## config.mk

```make
export PLATFORM = ihp-sg13g2
export DESIGN_NAME = serializer_left
export DESIGN_NICKNAME = d
export VERILOG_FILES = /design/src/rtl/serializer_left.sv
export SDC_FILE = /design/constraint.sdc
export NUM_CORES = 1
export LEC_CHECK = 0
export BUFFER_PORTS_ARGS = -buffer_cell sg13g2_buf_4
export CORE_MARGIN = 18
export CORE_UTILIZATION = 29
export CTS_BUF_LIST = sg13g2_buf_16
export DETAILED_ROUTE_END_ITERATION = 10
export GPL_TIMING_DRIVEN = 0
export PLACE_DENSITY = 0.57
export RECOVER_POWER = 25
export SYNTH_ARGS = -nofsm -noshare
export SYNTH_HDL_FRONTEND = slang
export SYNTH_SLANG_ARGS = --single-unit
```

## constraint.sdc

```tcl
create_clock -name clock -period 0.8 [get_ports clock]
set_input_delay 0.04 -clock clock [delete_from_list [all_inputs] [get_ports clock]]
set_output_delay 0.04 -clock clock [all_outputs]
set_load 0.02 [all_outputs]
```

## src/rtl/serializer_left.sv

```systemverilog
// Parallel-to-serial converter, MSB first, built on a registered left shifter.
// One word in on a valid/ready port, one bit out per accepted serial beat.
//
//   state   | meaning
//   --------+------------------------------------------------------------
//   S_IDLE  | no word held; parallel_ready=1, serial_valid=0
//   S_SHIFT | word in shift_q; MSB on serial_data, count_q = bits left - 1
module serializer_left #(
   parameter int         WIDTH     = 8,
   parameter logic [0:0] PAD_VALUE = 1'b0
) (
   input  logic             clock,
   input  logic             reset,
   input  logic [WIDTH-1:0] parallel_data,
   input  logic             parallel_valid,
   output logic             parallel_ready,
   output logic             serial_data,
   output logic             serial_valid,
   input  logic             serial_ready,
   output logic             serial_last,
   output logic             busy
);

   localparam int CW = (WIDTH > 1) ? $clog2(WIDTH) : 1;
   localparam logic [CW-1:0] CNT_LOAD = CW'(WIDTH - 1);

   typedef enum logic {S_IDLE, S_SHIFT} state_t;

   state_t           state_q, state_d;
   logic [WIDTH-1:0] shift_q, shift_d, shifted;
   logic [CW-1:0]    count_q, count_d;
   logic             last, beat, accept;

   generate
      if (WIDTH == 1) begin : g_w1
         assign shifted = PAD_VALUE;
      end else begin : g_wn
         assign shifted = {shift_q[WIDTH-2:0], PAD_VALUE};
      end
   endgenerate

   assign last   = (state_q == S_SHIFT) && (count_q == '0);
   assign beat   = (state_q == S_SHIFT) && serial_ready;
   // Combinational ready lets a new word replace the last bit with no bubble.
   assign parallel_ready = !reset && ((state_q == S_IDLE) || (last && serial_ready));
   assign accept = parallel_ready && parallel_valid;

   always_comb begin
      state_d = state_q;
      shift_d = shift_q;
      count_d = count_q;
      if (accept) begin
         state_d = S_SHIFT;
         shift_d = parallel_data;
         count_d = CNT_LOAD;
      end else if (beat) begin
         shift_d = shifted;
         if (last) begin
            state_d = S_IDLE;
         end else begin
            count_d = count_q - CW'(1);
         end
      end
   end

   always_ff @(posedge clock) begin
      if (reset) begin
         state_q <= S_IDLE;
         shift_q <= {WIDTH{PAD_VALUE}};
         count_q <= '0;
      end else begin
         state_q <= state_d;
         shift_q <= shift_d;
         count_q <= count_d;
      end
   end

   assign serial_data  = shift_q[WIDTH-1];
   assign serial_valid = (state_q == S_SHIFT);
   assign busy         = (state_q == S_SHIFT);
   assign serial_last  = last;

endmodule

```

==> metrics.txt, run 1 <==
period utilization=116%; total grt overflow=0; Initial DRC Count=24; XOR/XNOR share of the synthesized area=0%; Total Wirelength=2.70 mm; RSZ-0062 raised after global routing=yes; f_max=1070 MHz; Slowest-stage cell, CP=dfrbpq_2; Final Hold Vio Count=0; max-fanout violation count=0; clock root cell=buf_16; TAP cells=0; clock buffer depth=2; crit-path max FO=4; worst min path class=in -> reg; Worst R2R End=shift_q[1]$_SDFFE_PP0P_; startpoint types=flop; share of layout cells above drive strength 1=32.2%; htree depth=1; total CTS buffers=3; R2R Setup Slk=-0.09 ns; Clock transition at path regs=0.02 ns; clk_skew=0.000760 ns; vias in the first global route=688; Synth Register Bits=12; Area growth, synth to finish=63.7%; worst setup margin=-0.131 ns; Metal4 wire len=55 um; Synth cell types=20; Fill cells=223; r2r startpoint=count_q[0]$_SDFFE_PP0P_; DR pass1 iterations=3; drt via density=5.23; setup TNS=-1.02 ns; crit-path cells=nor3_2 > a21o_2 > buf_8 > buf_16 > nor2b_2 > buf_8; DRC viols=0; Worst Setup End Kind=primary output; Seq/Total Area, Yosys=51.3%; max_cap viols=0; Total Nets Final=134; min Tclk post-route=0.931 ns; slew at the pin with the worst max-slew slack=0.177 ns; initial antenna violation count=0; Critical Path RT=0.76 ns; pin count of the biggest net entering global routing=9; Total GRT Usage=4.37%; placer congestion estimate=0.462; Power Dens Cells=1030 nW/um2; Metal3 layer wire length in the routed design=943 um; cell leakage power=134 nW; hpwl dp=1.87 mm; clock sink count=12; post-route ant nets=0; Max Slew Vio Count=0; hold path startpoint=reset; Setup violations, final=13; switching part of the total=17.4%; Diodes inserted=0; Syn. warnings=1; Clk pwr share=38.2%; Syn Area/Cell=16.1 um2; cells after synthesis=71; prevailing post-synth register cell=dfrbpq_1; Seq pwr share=46.6%; CTS tree=done; Slew HR=92.9%; DRT Metal2 WL=1.70 mm; Core ar.=3770 um2; failing checks=setup timing; initial core utilization=30.3%; CP dominant cell by count=buf_8; first-pass GRT wire length=4.46 mm; status=finished, violations left; combinational power share=15.2%; Port Buffers=16; cell internal pwr=1.59 mW; Site Rows=16; clock latency on the worst-skew pair=0.12 ns; die width=98.8 um; Buf+Inv Stages, Crit Path=3; most frequent cells in the layout=buf_1, buf_4, tiehi; via count=633; Worst EP arrival=0.89 ns; Post-Place Cell Area=1500 um2; Die Height=98.8 um; mux share of post-synthesis cell area=0%; Worst Hold Depth=2; Max IR drop VDD=0.00355 V; final non-filler cell area=1870 um2; WL/cell=22.3 um; simple-gate area share of the yosys netlist=20.8%; switching power total=336 uW; Top Ports=17; critical path class=reg -> out; die area=9770 um2; complex-gate fraction of the synthesized area=22.0%; CP delay by family, top=buffers and inverters; largest family of logic cells by synthesized area=compound AO/OA/AOI/OAI gates; Worst Hold End=shift_q[4]$_SDFFE_PP0P_; worst r2r path cells=6; Syn Std Cell Area=1140 um2; CP max stage delay=0.18 ns
-- kinds of logic after synthesis --
| group | after synthesis |
|---|---|
| AOI/OAI and AO/OA | 23 |
| DFF | 12 |
| buffers and inverters | 8 |
| other | 1 |
| and+or+nand+nor | 27 |
-- power groups by stage --
stage	Sequential (mW)	Combinational, mW	Clock [mW]
after floorplan	0.905	0.114	0
after global placement	0.905	0.194	0
after detailed placement	0.907	0.205	0
after CTS	0.900	0.274	0.748
final	0.900	0.293	0.737
after global routing	0.906	0.321	0.771
-- Yosys cell counts (all sizes together), types with 2 or more instances --
cell type / instances / area share [%]
inv: 3 / 1.4
nor2b: 2 / 1.6
nand2: 3 / 2.2
nand3: 2 / 1.6
nor2: 8 / 5.1
nand2b: 7 / 5.5
buf: 5 / 3.8
a21oi: 6 / 4.8
o21ai: 9 / 7.1
dfrbpq: 12 / 51
nor3: 2 / 2.2
a221oi: 7 / 8.9
-- per-stage QoR --
| step | total power, mW | hold slack [ns] | cells | util, % | setup WS (ns) |
|---|---|---|---|---|---|
| 2_1_floorplan | 1.02 | 0.0958 | 82 | - | 0.0000202 |
| 3_3_place_gp | 1.10 | 0.185 | 98 | 38.7 | -0.112 |
| 3_5_place_dp | 1.11 | 0.188 | 103 | 39.7 | -0.265 |
| 4_1_cts | 1.92 | 0.0580 | 117 | 48.4 | -0.154 |
| 5_1_grt | 2.00 | 0.0605 | 121 | 49.7 | -0.189 |
| 6_report | 1.93 | 0.0595 | 121 | 49.7 | -0.131 |
-- worst max-delay path by stage --
stage,depth (start not counted),from,to,slack (ns)
after global routing,6,count_q[1]$_SDFFE_PP0P_,parallel_ready,-0.19
final,6,count_q[1]$_SDFFE_PP0P_,parallel_ready,-0.13
after detailed placement,6,count_q[2]$_SDFFE_PP0P_,shift_q[0]$_SDFFE_PP0P_,-0.27
after CTS,6,count_q[0]$_SDFFE_PP0P_,parallel_ready,-0.15
after floorplan,5,busy$_SDFFE_PP0P_,count_q[1]$_SDFFE_PP0P_,0.00002
after global placement,4,count_q[2]$_SDFFE_PP0P_,shift_q[3]$_SDFFE_PP0P_,-0.11
-- flip-flops by register name, summed over array words and instances, names as in the netlist --
signal   count
shift_q      8
count_q      3
busy         1
-- worst reg2reg max path: stages (launching register included) --
cell and delay [ns]:
dfrbpq_2 0.19, nor3_2 0.04, a21o_2 0.15, buf_8 0.08
buf_16 0.07, buf_1 0.09, a221oi_1 0.13
-- layout make-up --
cell class | instances | area (um2) | share of cell area (%)
clock inverter | 1 | 5.44 | 0.290
multi-input combinational | 50 | 519 | 27.7
clock buffer | 3 | 136 | 7.26
buffer | 5 | 54.4 | 2.90
sequential | 12 | 595 | 31.8
tie | 12 | 87.1 | 4.65
timing repair buffer | 35 | 461 | 24.6
inverter | 3 | 16.3 | 0.871
-- routing by layer --
layer / part of all wire (%) / vias to the layer above / GRT usage (%)
Metal3: 35 / 12 / 5.44
Metal4: 2.0 / 0 / 0
Metal2: 63 / 269 / 13.1
Metal1: - / 352 / -
Metal5: 0 / - / 0
-- what timing repair did --
action	CTS	global route
setup buffers	10	4
endpoints found under the setup margin	13	13
hold buffers	0	0
gates resized for setup	18	4
pin swaps	10	5
No activity file was read; power rests on OpenSTA's default activity.
==> run 2, diff against run 1 <==
- REMOVE_ABC_BUFFERS: unset -> 1
==> run 2 against run 1 <==
Against the previous run: the run still ends with setup timing unresolved; sequential cell count unchanged; die area did not move; combinational power shrank 10%; first-iteration DRC count grew 110%; total power is 2.2% lower; register-to-register slack worse by 0.06 ns; worst hold slack better by 0.046 ns; final area down 4.6%; fmax decreased by 2.4%; count of clock-buffer cells in the layout did not move; wire length shrank 9.4%; critical path depth did not move; critical path type is now reg -> reg; largest cell class unchanged; largest power group unchanged.
==> metrics.txt, run 2 (synthesis results as in run 1) <==
worst setup margin=-0.154 ns (-0.0231 ns); Critical Path RT=0.78 ns (+0.02 ns); die area=9770 um2 (unchanged); WL/cell=21.1 um (-5.5%); Site Rows=16 (unchanged); hold path startpoint=parallel_data[0]; RSZ-0062 raised after global routing=yes; largest reg by FF count=shift_q; initial core utilization=30.3% (unchanged); drt via density=5.28 (+0.85%); Die Height=98.8 um (unchanged); htree depth=1 (unchanged); TAP cells=0 (unchanged); worst min path class=in -> reg; Worst Setup End Kind=flop; Worst EP arrival=0.93 ns (+0.04 ns); Clock transition at path regs=0.02 ns (about the same); startpoint types=flop; Slew HR=93.4% (+0.47 points); total grt overflow=0 (unchanged); placer congestion estimate=0.477 (+3.2%); status=finished, violations left; r2r startpoint=count_q[0]$_SDFFE_PP0P_; via count=612 (-3.3%); DRC viols=0 (unchanged); pin count of the biggest net entering global routing=9 (unchanged); # hold bufs at CTS=0 (unchanged); Final Hold Vio Count=0 (unchanged); CTS tree=done; clock latency on the worst-skew pair=0.12 ns (about the same); Max Slew Vio Count=0 (unchanged); min Tclk post-route=0.954 ns (+0.0231 ns); R2R Setup Slk=-0.15 ns (-0.06 ns); first-pass GRT wire length=4.00 mm (-10%); Total GRT Usage=3.91% (-0.46 points); Power Dens Cells=1060 nW/um2 (+2.5%); Min Hold Slack=0.105 ns (+0.0459 ns); commonest non-fill, non-tap cell in the layout=buf_4; Port Buffers=16 (unchanged); period utilization=119% (+2.9 points); post-route ant nets=0 (unchanged); clock sink count=12 (unchanged); DR pass1 iterations=4 (+1); most frequent cells in the layout=buf_4, buf_1, tiehi; Initial DRC Count=50 (+110%); clock root cell=buf_16; Post-Place Worst Slack=-0.479 ns (-0.214 ns); Core ar.=3770 um2 (unchanged); Pwr Total=1.89 mW (-2.2%); total CTS buffers=3 (unchanged); vias in the first global route=613 (-11%); slew at the pin with the worst max-slew slack=0.165 ns (-0.0119 ns); Max IR drop VDD=0.00236 V (-34%); final non-filler cell area=1790 um2 (-4.6%); die width=98.8 um (unchanged); Area growth, synth to finish=56.3%; Worst Hold End=shift_q[0]$_SDFFE_PP0P_; max_cap viols=0 (unchanged); f_max=1050 MHz (-2.4%); Total Nets Final=130 (-3.0%); crit-path max FO=7 (+3); max-fanout violation count=0 (unchanged); Total Wirelength=2.45 mm (-9.4%); Post-Place Cell Area=1460 um2 (-2.2%); clock buffer depth=2 (unchanged); clk_skew=0.000385 ns (-0.000374 ns); fin util=47.4% (-2.3 points); Worst Hold Depth=3 (+1); failing checks=setup timing; Diodes inserted=0 (unchanged); hpwl dp=1.74 mm (-7.0%); Setup violations, final=12 (-1); share of layout cells above drive strength 1=32.8% (+0.53 points); initial antenna violation count=0 (unchanged); Top Ports=17 (unchanged); worst r2r path cells=6 (unchanged); critical path class=reg -> reg; Fill cells=234 (+4.9%); cell leakage power=136 nW (+1.6%); Worst R2R End=shift_q[1]$_SDFFE_PP0P_; max FFs per register=8 (unchanged)
## run 2: cell types whose count changed in the layout (fill, tap and decap cells not counted), sizes merged
cell / delta
buf: -4
inv: -1
## run 2: worst max path at each step
stage	startpoint	endpoint	slack [ns]
2_1_floorplan	busy$_SDFFE_PP0P_	count_q[1]$_SDFFE_PP0P_	-0.32
6_report	count_q[0]$_SDFFE_PP0P_	shift_q[1]$_SDFFE_PP0P_	-0.15
3_3_place_gp	busy$_SDFFE_PP0P_	shift_q[4]$_SDFFE_PP0P_	-0.30
4_1_cts	count_q[0]$_SDFFE_PP0P_	shift_q[1]$_SDFFE_PP0P_	-0.16
5_1_grt	count_q[0]$_SDFFE_PP0P_	shift_q[1]$_SDFFE_PP0P_	-0.20
3_5_place_dp	count_q[0]$_SDFFE_PP0P_	shift_q[1]$_SDFFE_PP0P_	-0.48
## run 2: cell type report
cell class / instances / area [um2] / share of cell area (%)
Inverter: 3 / 16.3 / 0.913
Tie cell: 12 / 87.1 / 4.87
Sequential cell: 12 / 595 / 33.3
Clock buffer: 3 / 136 / 7.61
Timing Repair Buffer: 36 / 443 / 24.7
Multi-Input combinational cell: 50 / 512 / 28.6
## run 2: critical path, stage by stage, from the launching register on
cell and delay, ns:
dfrbpq_2 0.18, nor3_2 0.10, a21o_2 0.15, buf_8 0.08, nand2_2 0.06, buf_8 0.09
a221oi_1 0.15
## run 2: what timing repair did
action	in CTS	in global routing
endpoints found under the setup margin	13	13
resized for setup	16	9
setup buffers	9	4
pin swaps	6	6
endpoints found under the hold margin	0	0
## run 2: metal layers
metal / global-route usage (%) / wire length [um] / vias to the layer above
Metal1: - / - / 339
Metal2: 10.7 / 1450 / 260
Metal3: 5.63 / 945 / 13
Metal4: 0 / 53 / 0
Metal5: 0 / 0 / -
## run 2: metrics by stage
stage	std cells	setup TNS [ns]
CTS	112	-1.49
floorplan	77	-3.00
detailed placement	100	-4.29
global placement	93	-2.98
finish	116	-1.43
global route	116	-2.03
## run 2: power breakdown
group	total, mW	internal [mW]	switching [mW]
Clock	0.725	0.545	0.180
Sequential	0.900	0.881	0.0190
Combinational	0.263	0.142	0.121
==> run 3, diff against run 2 <==
- PLACE_DENSITY: 0.57 -> 0.55
- clock period: 0.8 -> 1 ns (I/O delays scaled with it)
==> run 3 against run 2 <==
Against the previous run: combinational power decreased by 23%; clock power decreased by 20%; global-route usage unchanged; clock skew about the same; setup slack improved by 0.15 ns; the run still ends with setup timing unresolved; total power decreased by 20%; worst hold slack improved by 0.0095 ns; via count unchanged; first-iteration DRC count decreased by 24%; count of clock-buffer cells in the layout unchanged; wire length increased by 0.94%.
==> metrics.txt, run 3 (synthesis results as in run 1) <==
Min Hold Slack=0.115 ns (+0.00954 ns); max_cap viols=0 (unchanged); f_max=999 MHz; worst setup margin=-0.000992 ns (+0.153 ns); Port Buffers=16 (unchanged); Core ar.=3770 um2 (unchanged); clock buffer depth=2 (unchanged); total grt overflow=0 (unchanged); min Tclk post-route=1.00 ns; crit-path max FO=5 (-2); Setup violations, final=1 (-11); Site Rows=16 (unchanged); startpoint types=flop; drt via density=5.23 (-0.85%); most frequent cells in the layout=buf_1, buf_4, tiehi; clock root cell=buf_16; CP dominant cell by count=buf_8; Metal4 wire len=45 um (-15%); initial antenna violation count=0 (unchanged); Initial DRC Count=38 (-24%); die width=98.8 um (unchanged); post-route ant nets=0 (unchanged); pin count of the biggest net entering global routing=9 (unchanged); initial core utilization=30.3% (unchanged); slew at the pin with the worst max-slew slack=0.179 ns (+0.0143 ns); # hold bufs at CTS=0 (unchanged); share of layout cells above drive strength 1=26.5% (-6.3 points); vias in the first global route=626 (+2.1%); DR pass1 iterations=4 (unchanged); WL/cell=21.1 um (about the same); via count=612 (unchanged); TAP cells=0 (unchanged); CTS tree=done; Worst EP arrival=0.95 ns (+0.02 ns); DRC viols=0 (unchanged); Metal3 layer wire length in the routed design=883 um (-6.6%); worst r2r path cells=6 (unchanged); first-pass GRT wire length=3.88 mm (-2.9%); commonest non-fill, non-tap cell in the layout=buf_1; Power Dens Cells=852 nW/um2 (-19%); Die Height=98.8 um (unchanged); Diodes inserted=0 (unchanged); die area=9770 um2 (unchanged); total CTS buffers=3 (unchanged); clock sink count=12 (unchanged); largest reg by FF count=shift_q; period utilization=100%; clk_skew=0.000315 ns (-0.0000701 ns); htree depth=1 (unchanged); Clock transition at path regs=0.02 ns (about the same); max FFs per register=8 (unchanged); RSZ-0062 raised after global routing=yes; DRT Metal2 WL=1.54 mm (+6.4%); Pwr Total=1.50 mW (-20%); Total Wirelength=2.47 mm (+0.94%); Register Area=593 um2 (-0.30%); cell leakage power=138 nW (+0.88%); CP max stage delay=0.19 ns (about the same); Final Hold Vio Count=0 (unchanged); Total GRT Usage=3.91% (unchanged); crit-path cells=nor3_2 > a21o_2 > buf_8 > buf_2 > nor2b_2 > buf_8; failing checks=setup timing; worst min path class=in -> reg; hpwl dp=1.69 mm (-2.9%); clock latency on the worst-skew pair=0.12 ns (about the same); Worst Setup End Kind=primary output; Max Slew Vio Count=0 (unchanged); Critical Path RT=0.95 ns (+0.17 ns); critical path class=reg -> out; Fill cells=233 (-0.43%); R2R Setup Slk=0.03 ns (+0.18 ns); Slew HR=92.8% (-0.57 points); Slowest-stage cell, CP=dfrbpq_2; Worst Hold Depth=3 (unchanged); placer congestion estimate=0.470 (-1.5%); Total Nets Final=131 (+0.77%); multi-input logic area=499 um2 (-2.5%); status=finished, violations left; Area growth, synth to finish=54.2%; max-fanout violation count=0 (unchanged); Top Ports=17 (unchanged); Max IR drop VDD=0.00557 V (+140%)
-- run 3: changes by cell type in the layout (fill, tap and decap cells not counted), sizes merged --
cell / before / now
buf: 39 / 40
-- run 3: timing repair --
item	CTS	global route
pin swaps	3	4
setup buffers	7	9
gates resized for setup	7	10
setup endpoints to repair	9	11
endpoints found under the hold margin	0	0
-- run 3: layer usage --
metal   part of all wire (%)  vias up  GRT usage, %
Metal5                     0        -             0
Metal4                   1.8        0             0
Metal3                    36        6          5.06
Metal2                    62      262          11.4
Metal1                     -      344             -
-- run 3: critical path: cells and delay by family, from the launching register on --
family                 cells  cell delay, ns
AOI/OAI and AO/OA          1            0.14
buffers and inverters      3            0.26
DFF                        1            0.19
and+or+nand+nor            2            0.23
-- run 3: area by class of cell --
cell class	count	share of cell area, %
Clock buffer	3	7.71
Inverter	3	0.925
Timing Repair Buffer	37	24.6
Tie cell	12	4.93
Sequential cell	12	33.6
Multi-Input combinational cell	50	28.3
-- run 3: where the power goes --
group / switching [mW] / internal (mW)
Combinational: 0.0915 / 0.111
Sequential: 0.0184 / 0.704
Clock: 0.143 / 0.436
Total: 0.253 / 1.25
-- run 3: final timing paths --
path | startpoint | endpoint
max | count_q[2]$_SDFFE_PP0P_ | parallel_ready
min reg2reg | shift_q[0]$_SDFFE_PP0P_ | shift_q[0]$_SDFFE_PP0P_
min | parallel_data[0] | shift_q[0]$_SDFFE_PP0P_
max reg2reg | count_q[2]$_SDFFE_PP0P_ | shift_q[6]$_SDFFE_PP0P_
-- run 3: stage by stage --
step	TNS (ns)	util [%]	cell area, um2	worst slack (ns)	std cells
global placement	-0.749	37.5	1410	-0.0986	93
floorplan	-0.844	-	1180	-0.116	77
global route	-0.214	46.8	1770	-0.0632	117
CTS	0	44.7	1690	0.00718	110
finish	-0.000992	46.8	1770	-0.000992	117
detailed placement	-1.84	38.8	1460	-0.258	100
